[src/rtl/fdc_pipe_pkg.sv]
// -----------------------------------------------------------------------------
// fdc_pipe_pkg
// Shared definitions for the fdc_pipe delay line:
//   - fill_width(depth) : width of the FILL counter, clog2(depth+1)
//   - tap_width(depth)  : width of the optional TAP select, max(1, clog2(depth))
//   - stage_op_e / stage_op() : per-edge action decode (SR > CE > hold)
// Optional feature macro used by the top: FDC_PIPE_TAP_EN.
// -----------------------------------------------------------------------------
package fdc_pipe_pkg;

    typedef enum logic [1:0] {
        OP_HOLD  = 2'd0,
        OP_SHIFT = 2'd1,
        OP_SRST  = 2'd2
    } stage_op_e;

    function automatic int fill_width(input int depth);
        return $clog2(depth + 1);
    endfunction

    function automatic int tap_width(input int depth);
        return (depth < 2) ? 1 : $clog2(depth);
    endfunction

    // Synchronous reset outranks the clock enable.
    function automatic stage_op_e stage_op(input logic sr, input logic ce);
        if (sr) return OP_SRST;
        if (ce) return OP_SHIFT;
        return OP_HOLD;
    endfunction

endpackage

[src/rtl/fdc_stage.sv]
// -----------------------------------------------------------------------------
// fdc_stage
// One pipeline stage: a WIDTH-bit data register plus its valid bit.
// Async clear loads {INIT, 0}; at a rising clock edge SR loads {INIT, 0},
// otherwise CE loads {d_i, v_i}, otherwise the stage holds.
// Ports:
//   c_i    clock (rising edge)
//   clr_i  asynchronous active-high clear
//   ce_i   clock enable
//   sr_i   synchronous active-high reset
//   d_i    data in          v_i  valid in
//   q_o    registered data  v_o  registered valid
// -----------------------------------------------------------------------------
module fdc_stage
    import fdc_pipe_pkg::*;
#(
    parameter int               WIDTH = 8,
    parameter logic [WIDTH-1:0] INIT  = {WIDTH{1'b0}}
) (
    input  logic             c_i,
    input  logic             clr_i,
    input  logic             ce_i,
    input  logic             sr_i,
    input  logic [WIDTH-1:0] d_i,
    input  logic             v_i,
    output logic [WIDTH-1:0] q_o,
    output logic             v_o
);

    logic [WIDTH-1:0] data_q, data_d;
    logic             vld_q,  vld_d;

    always_comb begin
        data_d = data_q;
        vld_d  = vld_q;
        case (stage_op(sr_i, ce_i))
            OP_SRST: begin
                data_d = INIT;
                vld_d  = 1'b0;
            end
            OP_SHIFT: begin
                data_d = d_i;
                vld_d  = v_i;
            end
            default: ;
        endcase
    end

    always_ff @(posedge c_i or posedge clr_i) begin
        if (clr_i) begin
            data_q <= INIT;
            vld_q  <= 1'b0;
        end else begin
            data_q <= data_d;
            vld_q  <= vld_d;
        end
    end

    assign q_o = data_q;
    assign v_o = vld_q;

endmodule

[src/rtl/fdc_pipe.sv]
// -----------------------------------------------------------------------------
// fdc_pipe
// WIDTH-bit x DEPTH-stage stallable delay line with per-stage valid tracking
// and a count of valid stages. Data shifts on every enabled edge regardless
// of VIN; valid is bookkeeping only.
// Ports:
//   C     clock, rising edge
//   CLR   asynchronous active-high clear (all stages to INIT/invalid, FILL=0)
//   CE    clock enable
//   SR    synchronous active-high reset (wins over CE)
//   D     data into stage 0,  VIN  valid qualifier for D
//   Q     data of last stage, VOUT valid of last stage
//   FILL  number of stages holding valid data (0..DEPTH)
// Optional (macro FDC_PIPE_TAP_EN):
//   TAP   stage select
//   TQ/TV combinational data/valid of stage TAP; INIT/0 when TAP >= DEPTH
// -----------------------------------------------------------------------------
module fdc_pipe
    import fdc_pipe_pkg::*;
#(
    parameter int               WIDTH = 8,
    parameter int               DEPTH = 4,
    parameter logic [WIDTH-1:0] INIT  = {WIDTH{1'b0}}
) (
    input  logic                              C,
    input  logic                              CLR,
    input  logic                              CE,
    input  logic                              SR,
    input  logic [WIDTH-1:0]                  D,
    input  logic                              VIN,
    output logic [WIDTH-1:0]                  Q,
    output logic                              VOUT,
    output logic [fill_width(DEPTH)-1:0]      FILL
`ifdef FDC_PIPE_TAP_EN
    ,
    input  logic [tap_width(DEPTH)-1:0]       TAP,
    output logic [WIDTH-1:0]                  TQ,
    output logic                              TV
`endif
);

    localparam int FILL_MAX = DEPTH;
    localparam int FW       = fill_width(DEPTH);

    if (FILL_MAX < 1) begin : g_depth_chk
        $error("fdc_pipe: DEPTH must be at least 1");
    end

    logic [WIDTH-1:0] data_q [DEPTH];
    logic [DEPTH-1:0] vld_q;
    logic [FW-1:0]    fill_q, fill_d;

    // Stage chain: stage 0 takes the inputs, stage i takes stage i-1.
    for (genvar i = 0; i < DEPTH; i++) begin : g_stage
        if (i == 0) begin : g_first
            fdc_stage #(.WIDTH(WIDTH), .INIT(INIT)) u_stage (
                .c_i   (C),
                .clr_i (CLR),
                .ce_i  (CE),
                .sr_i  (SR),
                .d_i   (D),
                .v_i   (VIN),
                .q_o   (data_q[i]),
                .v_o   (vld_q[i])
            );
        end else begin : g_next
            fdc_stage #(.WIDTH(WIDTH), .INIT(INIT)) u_stage (
                .c_i   (C),
                .clr_i (CLR),
                .ce_i  (CE),
                .sr_i  (SR),
                .d_i   (data_q[i-1]),
                .v_i   (vld_q[i-1]),
                .q_o   (data_q[i]),
                .v_o   (vld_q[i])
            );
        end
    end

    // Fill counter: one valid enters with VIN while the old last-stage valid
    // leaves, so the count stays within 0..DEPTH without saturation logic.
    always_comb begin
        fill_d = fill_q;
        case (stage_op(SR, CE))
            OP_SRST:  fill_d = '0;
            OP_SHIFT: fill_d = fill_q + FW'(VIN) - FW'(vld_q[DEPTH-1]);
            default:  ;
        endcase
    end

    always_ff @(posedge C or posedge CLR) begin
        if (CLR) begin
            fill_q <= '0;
        end else begin
            fill_q <= fill_d;
        end
    end

    assign Q    = data_q[DEPTH-1];
    assign VOUT = vld_q[DEPTH-1];
    assign FILL = fill_q;

`ifdef FDC_PIPE_TAP_EN
    localparam int TW = tap_width(DEPTH);

    // Compare against every legal index so an out-of-range select simply
    // matches nothing and falls back to INIT/invalid.
    always_comb begin
        TQ = INIT;
        TV = 1'b0;
        for (int i = 0; i < DEPTH; i++) begin
            if (TAP == TW'(i)) begin
                TQ = data_q[i];
                TV = vld_q[i];
            end
        end
    end
`endif

endmodule

[config.mk]
export PLATFORM = asap7
export DESIGN_NAME = fdc_pipe
export DESIGN_NICKNAME = d
export VERILOG_FILES = /design/src/rtl/fdc_pipe_pkg.sv /design/src/rtl/fdc_stage.sv /design/src/rtl/fdc_pipe.sv
export SDC_FILE = /design/constraint.sdc
export NUM_CORES = 1
export LEC_CHECK = 0
export BUFFER_PORTS_ARGS = -buffer_cell BUFx2_ASAP7_75t_R
export CAP_MARGIN = 25
export CORE_MARGIN = 2
export CORE_UTILIZATION = 40
export CORNER = WC
export CTS_BUF_LIST = BUFx16f_ASAP7_75t_R
export CTS_CLUSTER_SIZE = 10
export DETAILED_ROUTE_END_ITERATION = 12
export PLACE_DENSITY_LB_ADDON = 0.25
export SKIP_LAST_GASP = 1
export SLEW_MARGIN = 10
export SYNTH_ARGS = -nofsm -noshare
export SYNTH_HDL_FRONTEND = slang
export SYNTH_SLANG_ARGS = --single-unit
[constraint.sdc]
# times in ps, capacitances in fF
create_clock -name C -period 475 [get_ports C]
set_clock_uncertainty 20 [all_clocks]
set_input_delay 71.25 -clock C [delete_from_list [all_inputs] [get_ports C]]
set_output_delay 71.25 -clock C [all_outputs]
set_load 2 [all_outputs]
## After elaboration in Yosys (flattened, before gate mapping)

Cells that the tools add are included.

- Add/sub/neg operators: 2
- Equal/unequal tests: 2
- Multiplexer cells: 16
- Reductions and logical operators: 1

Operator list:

| kind | number |
|---|---|
| $pmux W8 S2 | 4 |
| $mux W2 | 4 |
| $pmux W1 S2 | 4 |
| $pmux W3 S2 | 1 |
| $add A3 B1 Y3 | 1 |
| $mux W1 | 3 |
| $sub A3 B1 Y3 | 1 |
| $eq A2 B1 Y1 const B | 1 |
| $eq A2 B2 Y1 const B | 1 |
| $reduce_bool A2 Y1 | 1 |

- Bits in registers: 39
- Input port bits: 13
- Output and inout bits: 12
- Logic and storage cells: 30

## Depth between registers and ports, before layout

Gate-level depths: netlist of the first run.

- Depth after elaboration: 6
- Mapped depth: 6
- Gate-level depth less buffers: 6

## By module

A second synthesis of the first run with hierarchy kept.

- Cell total of the unflattened synthesis: 224
- Area, all modules: 32.120 um^2

By module, submodules not included:

| module | instances | cells an instance | area an instance (um^2) | seq. area each (um^2) |
|---|---|---|---|---|
| fdc_stage | 4 | 50 | 7.232 | 3.412 |
| fdc_pipe | 1 | 24 | 3.193 | 1.137 |

## Worst setup path after synthesis of the first run

No wires, ideal clock.

- Path type: flip-flop to flip-flop
- Start: register fill_q[0], in the netlist FILL[0]
- End: register fill_q[1], in the netlist FILL[1]
- Library setup time: 33.3 ps
- Arrival time: 359.0 ps
- Required time: 421.7 ps
- Slack: 62.7 ps
- Stages on the path, launching flop included: 7
- Buffers on the path: 1
- Period minus slack after synthesis: 412.3 ps
- Path through: DFFASRHQNx1 > XOR2x2 > AND2x2 > FAx1 > NAND2x1 > OA211x2 > BUFx2

- Cells in the longest elaborated chain, start to end: 3

Ends and longest elaborated chain:

| what | line | source |
|---|---|---|
| from (decl) | fdc_pipe.sv:51 | `logic [FW-1:0] fill_q, fill_d;` |
| from (signal assigned) | fdc_pipe.sv:95 | `fill_q <= fill_d;` |
| $add A3 B1 Y3 | fdc_pipe.sv:86 | `OP_SHIFT: fill_d = fill_q + FW'(VIN) - FW'(vld_q[DEPTH-1]);` |
| $sub A3 B1 Y3 | fdc_pipe.sv:86 |  |
| $pmux W3 S2 | fdc_pipe.sv:84 | `case (stage_op(SR, CE))` |

Every way passes these cells.
A chain may end at the register's enable or synchronous reset.

## Final worst setup path of the first run

- Start: register fill_q[0], in the netlist FILL[0]
- End: register fill_q[2], in the netlist FILL[2]

Same word-level chain as after synthesis.

==> key figures, run 1 <==
Synth
  – Synth Cell Area: 31.1 sq um
  – Synth top cells by count: DFFASRHQNx1, NAND2x1, OA211x2
  – Most numerous cell in the Yosys netlist: DFFASRHQNx1
  – Top cell type's share of synthesized area: 47.5%
  – Post-synthesis sequential area ratio: between 40 and 50%
  – Cell variety after synth: 17
  – Ys Warns: 1
  – Ranking of synthesized cells by area: DFFASRHQNx1, OA211x2, NAND2x1
  – Seq cells post-synth: 39
  – Synth async-reset ratio: 100%
  – Syn avg cell area: 0.150 sq um
  – Synth Flop Type: DFFASRHQNx1
  – Synth area leader: DFFASRHQNx1
  – Post-Syn Instances: 207

Layout
  – Number of inserted diodes: 0
  – P&R area growth vs syn: 5.15%
  – Layout cell share with drive strength beyond 1: 35.4%
  – Final net count: about 240

Global routing
  – Pin count of the biggest net entering global routing: 40
  – First-pass GRT wire length: 683 microns
  – Number of global-route vias before repair: ~1300
  – Total grt overflow: 0
  – GRT Overall Usage: 3.22%

STA
  – Max Freq: approximately 2400 MHz
  – Final Hold Viols: 0
  – Slew @ Worst Pin: between 150 and 200 ps
  – Tcrit/Tclk final: between 80 and 90%
  – Rel. slew slack: between 40 and 50%
  – Max Slew Vio Count: 0
  – Fin crit period: 416 ps
  – Sum of negative setup slack: 0 ps
  – # setup viols final: 0
  – RSZ-0062 raised after global routing: no

Routing
  – Wire length on M3: 178 microns
  – Vias per cell: about 5.4
  – Drt drc: 0
  – Routed wire length: approximately 400 microns
  – DR pass1 iterations: 4
  – DRT antenna net count: 0
  – M4 WL: approximately 40 microns
  – First DRT Iteration DRCs: 75
  – Drt wl/cell: about 1.4 microns
  – DRT M2 WL: 167 microns
  – Via count: 1540

Pwr
  – Clock power share: approximately 49%
  – Flop pwr share: a little over a third
  – Overall Power: about 180 uW
  – Switching Power: 46.3 uW
  – Share of total power in combinational logic: about 16%
  – Cell Int Power: between 100 and 150 uW
  – Static leakage: approximately 0.28 uW
  – Sw Share: approximately a quarter
  – PD cells: between 5000 and 6000 nW/um^2
  – VDD IR max: ~0.0020 V

Clock tree
  – TritonCTS buffer count: 5
  – CTS tree: done
  – Post-CTS Hold Buffers: 0
  – # resized after CTS: 0
  – Clock Tree Buf Depth: 2
  – CTS H-tree depth: 2
  – Root Buffer Master: BUFx16f
  – Clk slew on worst S/H paths: around 14 ps
  – Worst skew pair latency: approximately 55 ps
  – Clock sink count: 39
  – Post-CTS setup buffers: 0

Critical path
  – Type of the worst setup path: reg2reg
  – Setup crit end kind: flip-flop
  – Worst Path Arrival: between 400 and 500 ps
  – CP peak stage delay: between 100 and 150 ps
  – Worst r2r src: FILL[0]
  – Slowest cell on the critical path: DFFASRHQNx1
  – Critical path's top delay family: XOR/XNOR gates
  – Reg-to-reg endpoint: FILL[2]
  – Worst reg-to-reg path cell count: 6
  – CP max FO: 5
  – Startpoint types: flip-flop
  – Critical Path RT: 476 ps
  – Buf/Inv on CP: 0
  – Crit path cell chain: XOR2x2 -> AND2x2 -> FAx1 -> XNOR2x2 -> AOI21x1 -> OA21x2
  – R2R Setup Slk: between 50 and 60 ps

Min path
  – Worst min path class: in2async

Die
  – Initial core utilization: between 40% and 50%
  – Chip height: approximately 13 microns
  – Std cell rows: 32
  – Core Region: 75.6 sq um
  – Top Ports: 25
  – Die width: about 13 microns
  – Die ar.: between 150 and 200 sq um

Place
  – Buffers on Ports: 24
  – Final RePlAce weighted congestion: about 0.53
  – Final HPWL DP: around 270 microns

Run status
  – Status: complete, no violations

Run
  – Max Cap Viol: 0
==> worst reg2reg max path: cells and delay by family (launching register included) <==
kind | cells | stage delay, ps
fa+ha+maj | 1 | 33
compound gates | 2 | 54
xor+xnor | 2 | 125
flops | 1 | 118
simple gates | 1 | 32
==> kinds of logic (layout without fill, tap and decap cells) <==
kind of cell	Yosys count	count (layout)	synth area share [%]
compound gates	41	41	15.3
xor+xnor	3	3	1.54
fa+ha+maj	1	1	0.655
buf+inv	81	59	23.4
flops	39	39	47.5
other cells	1	39	0.140
simple gates	41	41	11.5
==> power groups by stage <==
stage	logic [uW]	clock network [uW]	registers, uW
after floorplan	32.7	0	62.2
after global placement	26.5	0	62.5
after detailed placement	26.6	0	62.5
after CTS	26.7	87.8	61.8
after global routing	29.2	90.3	62.1
final	27.2	86.6	61.7
==> metal layers <==
metal  track usage, %  share of wire [%]  vias to the layer above
M1                  -                  -                      608
M2               7.48                 41                      848
M3               5.27                 44                       67
M4               1.79                9.6                       17
M5               1.46                4.9                        0
M6                  0                  0                        0
M7                  0                  0                        -
==> placed cells by master, fill, tap and decap left out <==
| master | Yosys | routed |
|---|---|---|
| AND3x1 | 2 | 2 |
| AOI21x1 | 2 | 2 |
| TIEHIx1 | 1 | 39 |
| DFFASRHQNx1 | 39 | 39 |
| FAx1 | 1 | 1 |
| BUFx16f | 0 | 5 |
| NAND2x1 | 38 | 38 |
| OA211x2 | 37 | 37 |
| INVx2 | 0 | 1 |
| AND2x2 | 1 | 1 |
| INVx1 | 23 | 23 |
| BUFx5 | 0 | 1 |
| BUFx2 | 26 | 25 |
| XNOR2x2 | 2 | 2 |
| INVx13 | 1 | 1 |
| BUFx12 | 0 | 2 |
| OA21x2 | 2 | 2 |
| INVx3 | 0 | 1 |
| XOR2x2 | 1 | 1 |
==> flip-flops by register name, summed over array words and instances (netlist names) <==
name / cells
g_stage.g_next.u_stage.q_o: 24
g_stage.g_first.u_stage.q_o: 8
FILL: 3
g_stage.g_next.u_stage.v_o: 3
g_stage.g_first.u_stage.v_o: 1
==> metrics by stage <==
step,area [sq um],instances,hold slack [ps],util (%),worst slack [ps]
CTS,32.3,285,44.8,42.7,59.5
global route,32.7,287,7.43,43.3,48.4
global placement,30.6,278,98.4,40.4,67.6
floorplan,32.8,245,95.8,-,62.7
finish,32.7,287,7.16,43.3,58.9
detailed placement,30.6,278,98.7,40.4,62.9
==> how the worst max path moves through the flow <==
stage	start	to	slack, ps	cells after the start
2_1_floorplan	FILL[0]	FILL[1]	63	6
3_3_place_gp	FILL[0]	FILL[2]	68	6
3_5_place_dp	FILL[0]	FILL[2]	63	6
4_1_cts	FILL[0]	FILL[2]	59	6
5_1_grt	FILL[0]	FILL[2]	48	6
6_report	FILL[0]	FILL[2]	59	6
==> cell type report <==
class | count | area [sq um]
Fill cell | 402 | 42.8
Sequential cell | 39 | 14.8
Multi-Input combinational cell | 86 | 9.03
Timing Repair Buffer | 28 | 2.41
Tap cell | 64 | 1.87
Tie cell | 39 | 1.71
Clock buffer | 5 | 1.60
Inverter | 24 | 1.24
Clock inverter | 2 | 0.117
(Power assumes the default switching activity.)
==> inputs of run 2 (changes only) <==
Settings changed: RECOVER_POWER from default to 50.
==> run 2 against run 1 <==
  * Hold slack improved by 6.8 ps
  * Die area unchanged
  * Register-to-register slack about the same
  * Fmax increased by 0.22%
  * Wire length unchanged
  * Design area decreased by 1.5%
  * Sequential share of layout area increased by 0.69 points
  * Power decreased by 0.55%
  * Critical endpoint unchanged
  * Largest cell class unchanged
  * Largest power group unchanged
==> key figures, run 2 (synthesis gave the netlist of run 1 again) <==
Place
  – Final RePlAce weighted congestion: 0.529 (unchanged)
  – Buffers on Ports: 24 (unchanged)
  – Placement Cell Area: 30.6 sq um (unchanged)
  – Final HPWL DP: 267 microns (unchanged)

Critical path
  – CP max FO: 5 (unchanged)
  – Critical Path RT: 476 ps (about the same)
  – Setup crit end kind: flip-flop
  – CP peak stage delay: 118 ps (about the same)
  – Slowest cell on the critical path: DFFASRHQNx1
  – Worst r2r src: FILL[0]
  – Startpoint types: flip-flop
  – R2R Setup Slk: 60 ps (about the same)
  – Critical Path Start: FILL[0]
  – End point of the critical path: FILL[2]
  – Worst reg-to-reg path cell count: 6 (unchanged)
  – Crit path cell chain: XOR2x2 -> AND2x2 -> FAx1 -> XNOR2x2 -> AOI21x1 -> OA21x2
  – Type of the worst setup path: reg2reg
  – Reg-to-reg endpoint: FILL[2]
  – Worst Path Arrival: 417 ps (about the same)

Routing
  – M4 WL: 40 microns (+2.6%)
  – DRT M2 WL: 166 microns (-0.60%)
  – Drt drc: 0 (unchanged)
  – Top Layer Used: M5
  – Drt wl/cell: 1.41 microns (unchanged)
  – Routed wire length: 406 microns (unchanged)
  – Wire length on M3: 178 microns (unchanged)
  – DRT antenna net count: 0 (unchanged)
  – Via count: 1549 (+0.58%)
  – Vias per cell: 5.40 (+0.58%)
  – First DRT Iteration DRCs: 75 (unchanged)
  – DR pass1 iterations: 4 (unchanged)

Clock tree
  – Clock Tree Buf Depth: 2 (unchanged)
  – CTS H-tree depth: 2 (unchanged)
  – # resized after CTS: 0 (unchanged)
  – Root Buffer Master: BUFx16f
  – Post-CTS setup buffers: 0 (unchanged)
  – Clk slew on worst S/H paths: 14 ps (about the same)
  – CTS tree: done
  – Post-CTS Hold Buffers: 0 (unchanged)
  – Worst skew pair latency: 55 ps (about the same)
  – Clock sink count: 39 (unchanged)
  – TritonCTS buffer count: 5 (unchanged)

Layout
  – Fill count: 403 (+0.25%)
  – Storage cell area: 14.8 sq um (unchanged)
  – Largest register FFs: 24 (unchanged)
  – Final net count: 237 (unchanged)
  – Number of inserted diodes: 0 (unchanged)
  – P&R area growth vs syn: 3.56%
  – Layout cell share with drive strength beyond 1: 35.0% (-0.45 points)
  – Post-route cell area: 32.3 sq um (-1.5%)
  – Most frequent cells in the layout: DFFASRHQNx1, TIEHIx1, NAND2x1
  – Multi-input gate area in the final layout: 9.03 sq um (unchanged)
  – Post-Route Utilization: 42.7% (-0.66 points)

STA
  – Slew @ Worst Pin: 231 ps (+65.7 ps)
  – Fin crit period: 415 ps (-0.900 ps)
  – Max Freq: 2410 MHz (+0.22%)
  – Final Hold Viols: 0 (unchanged)
  – # setup viols final: 0 (unchanged)
  – Rel. slew slack: 27.8% (-21 points)
  – Max Slew Vio Count: 0 (unchanged)
  – Tcrit/Tclk final: 87.4% (-0.19 points)
  – RSZ-0062 raised after global routing: no
  – Sum of negative setup slack: 0 ps (unchanged)

Die
  – Core Region: 75.6 sq um (unchanged)
  – Die width: 12.8 microns (unchanged)
  – Chip height: 12.8 microns (unchanged)
  – Top Ports: 25 (unchanged)
  – Std cell rows: 32 (unchanged)
  – Die ar.: 164 sq um (unchanged)
  – Initial core utilization: 41.2% (unchanged)

Pwr
  – PD cells: 5410 nW/um^2 (+0.98%)
  – Static leakage: 0.267 uW (-4.4%)
  – VDD IR max: 0.00203 V (about the same)

Global routing
  – First-pass GRT wire length: 683 microns (unchanged)
  – Total grt overflow: 0 (unchanged)
  – Number of global-route vias before repair: 1316 (unchanged)
  – Pin count of the biggest net entering global routing: 40 (unchanged)
  – GRT Overall Usage: 3.22% (unchanged)

Run
  – Max Cap Viol: 0 (unchanged)

Min path
  – Worst min path class: in2async

Run status
  – Status: complete, no violations
## run 2: cell types whose count changed in the layout (fill, tap and decap cells not counted)
cell and change:
INVx13 -1, BUFx2 +2, INVx1 +1, BUFx12 -2
## run 2: worst max-delay path, delay by kind of cell, from the launching register on
family,cells,cell delay [ps]
xor gates and xnor gates,2,124
DFF,1,118
AOI/OAI and AO/OA,2,54
adders and majority gates,1,33
and+or+nand+nor,1,32
## run 2: through the flow
| step | setup WS [ps] | std cells | total power, uW | hold slack, ps |
|---|---|---|---|---|
| 2_1_floorplan | 62.7 | 245 | 94.8 | 95.8 |
| 3_3_place_gp | 67.6 | 278 | 88.9 | 98.4 |
| 3_5_place_dp | 62.9 | 278 | 89.1 | 98.7 |
| 4_1_cts | 59.5 | 285 | 176 | 44.8 |
| 5_1_grt | 48.6 | 287 | 181 | 15.6 |
| 6_report | 59.8 | 287 | 175 | 14.0 |
## run 2: area by class of cell
| type | instances | area share [%] |
|---|---|---|
| flip-flops and latches | 39 | 45.8 |
| clock inverters | 2 | 0.362 |
| well taps | 64 | 5.79 |
| multi-input cells | 86 | 28.0 |
| repair buffers | 28 | 6.46 |
| clock buffers | 5 | 4.97 |
| tie cells | 39 | 5.29 |
| inverters | 24 | 3.30 |
## run 2: worst min-delay path by stage
stage | slack (ps) | endpoint | start
final | 14 | FILL[2] | CLR
after global routing | 16 | FILL[2] | CLR
after CTS | 45 | g_stage[0].g_first.u_stage.q_o[7] | D[7]
after detailed placement | 99 | g_stage[2].g_next.u_stage.q_o[1] | g_stage[1].g_next.u_stage.q_o[1]
after global placement | 98 | g_stage[2].g_next.u_stage.q_o[1] | g_stage[1].g_next.u_stage.q_o[1]
after floorplan | 96 | FILL[2] | FILL[2]
## run 2: per-layer routing
layer  up-vias  track usage (%)
M7           -                0
M4          17             1.79
M6           0                0
M5           0             1.46
M3          76             5.27
M2         848             7.48
M1         608                -
## run 2: where the power goes
group          total (uW)  internal, uW  switching [uW]
clock network        86.5          57.6            28.9
logic                26.3          12.5            13.6
registers            61.7          58.1            3.49
total                 175           128            46.0
==> inputs of run 3 (changes only) <==
Settings changed: MAX_ROUTING_LAYER from default to M5.
==> run 3 against run 2 <==
  * Power is 1.4% higher
  * Die area is the same
  * Critical path depth unchanged
  * Via count decreased by 2.8%
  * Flip-flop and latch count is the same
  * Non-clock buffer count unchanged
  * Sequential power is essentially flat
  * Worst setup slack improved by 1.4 ps
  * Largest cell class unchanged
  * Largest power group unchanged
==> key figures, run 3 (synthesis gave the netlist of run 1 again) <==
Run status
  – Status: complete, no violations

Layout
  – Post-route cell area: 32.3 sq um (+0.23%)
  – Multi-input gate area in the final layout: 9.03 sq um (unchanged)
  – P&R area growth vs syn: 3.79%
  – Number of inserted diodes: 0 (unchanged)
  – Fill count: 405 (+0.50%)
  – Most frequent cells in the layout: DFFASRHQNx1, TIEHIx1, NAND2x1
  – Storage cell area: 14.8 sq um (unchanged)
  – Layout cell share with drive strength beyond 1: 35.3% (+0.29 points)
  – Largest register FFs: 24 (unchanged)
  – Final net count: 237 (unchanged)

Pwr
  – VDD IR max: 0.00213 V (+5.0%)
  – PD cells: 5470 nW/um^2 (+1.1%)
  – Static leakage: 0.268 uW (+0.40%)

Routing
  – DRT antenna net count: 0 (unchanged)
  – First DRT Iteration DRCs: 37 (-51%)
  – Vias per cell: 5.23 (-3.1%)
  – Drt drc: 0 (unchanged)
  – Drt wl/cell: 1.40 microns (-1.1%)
  – Routed wire length: 403 microns (-0.74%)
  – Via count: 1506 (-2.8%)
  – DR pass1 iterations: 3 (-1)

Die
  – Core Region: 75.6 sq um (unchanged)
  – Die ar.: 164 sq um (unchanged)
  – Die width: 12.8 microns (unchanged)
  – Initial core utilization: 41.2% (unchanged)
  – Top Ports: 25 (unchanged)
  – Chip height: 12.8 microns (unchanged)
  – Std cell rows: 32 (unchanged)

Clock tree
  – Clock sink count: 39 (unchanged)
  – Post-CTS Hold Buffers: 0 (unchanged)
  – CTS tree: done
  – Clk slew on worst S/H paths: 15 ps (about the same)
  – Root Buffer Master: BUFx16f
  – Clock Tree Buf Depth: 2 (unchanged)
  – Post-CTS setup buffers: 0 (unchanged)
  – Worst skew pair latency: 55 ps (about the same)
  – TritonCTS buffer count: 5 (unchanged)
  – # resized after CTS: 0 (unchanged)
  – CTS H-tree depth: 2 (unchanged)

Global routing
  – First-pass GRT wire length: 664 microns (-2.8%)
  – Pin count of the biggest net entering global routing: 40 (unchanged)
  – Total grt overflow: 0 (unchanged)
  – Number of global-route vias before repair: 1314 (-0.15%)
  – GRT Overall Usage: 4.07% (+0.85 points)

STA
  – Tcrit/Tclk final: 87.1% (-0.30 points)
  – # setup viols final: 0 (unchanged)
  – Final Hold Viols: 0 (unchanged)
  – RSZ-0062 raised after global routing: no
  – Max Slew Vio Count: 0 (unchanged)
  – Fin crit period: 414 ps (-1.41 ps)
  – Rel. slew slack: 27.9% (+0.18 points)
  – Max Freq: 2420 MHz (+0.34%)
  – Final hold slack: 23.2 ps (+9.21 ps)
  – Sum of negative setup slack: 0 ps (unchanged)
  – Slew @ Worst Pin: 231 ps (-0.588 ps)

Critical path
  – Worst reg-to-reg path cell count: 6 (unchanged)
  – Setup crit end kind: flip-flop
  – R2R Setup Slk: 61 ps (about the same)
  – Startpoint types: flip-flop
  – Worst Path Arrival: 416 ps (about the same)
  – Reg-to-reg endpoint: FILL[2]
  – Critical Path RT: 477 ps (about the same)
  – Worst r2r src: FILL[0]
  – Type of the worst setup path: reg2reg
  – Critical Path Start: FILL[0]
  – CP max FO: 5 (unchanged)

Place
  – Final HPWL DP: 267 microns (-0.15%)
  – Buffers on Ports: 24 (unchanged)
  – Final RePlAce weighted congestion: 0.562 (+6.3%)
  – Placement Cell Area: 30.6 sq um (unchanged)

Run
  – Max Cap Viol: 0 (unchanged)

Min path
  – Worst min path class: in2async
[run 3: changes by cell type in the layout (fill, tap and decap cells not counted), sizes merged]
cell,change
INV,+1
[run 3: how the worst max path moves through the flow]
stage	to	cells past startpoint
after global placement	FILL[2]	6
after CTS	FILL[2]	6
after global routing	FILL[2]	6
after floorplan	FILL[1]	6
after detailed placement	FILL[2]	6
final	FILL[2]	6
[run 3: per-layer routing]
metal,vias up,wire [microns],global-route usage [%]
M3,50,176,5.25
M1,609,-,-
M5,0,20,1.41
M4,16,32,1.64
M6,0,0,-
M7,-,0,-
M2,831,174,7.18
[run 3: where the power goes]
part	internal, uW	switching, uW
sequential	58.1	3.50
clock	58.3	30.6
combinational	12.5	13.7
total	129	47.8
[run 3: area by class of cell]
type,count,share of cell area [%]
Sequential cell,39,45.7
Multi-Input combinational cell,86,27.9
Timing Repair Buffer,28,6.45
Tap cell,64,5.77
Tie cell,39,5.28
Clock buffer,5,4.96
Inverter,24,3.29
Clock inverter,3,0.586
[run 3: critical path, cell delays in order (launching register included)]
cell	delay [ps]
DFFASRHQNx1	118
XOR2x2	57
AND2x2	32
FAx1	33
XNOR2x2	67
AOI21x1	18
OA21x2	36
[run 3: per-stage QoR]
step           util [%]  setup slack (ps)  power (uW)  instances
2_1_floorplan         -              62.7        94.8        245
3_3_place_gp       40.4              67.5        89.0        278
3_5_place_dp       40.4              62.7        89.1        278
4_1_cts            42.8              60.2         178        286
5_1_grt            42.8              49.0         183        288
6_report           42.8              61.2         177        288
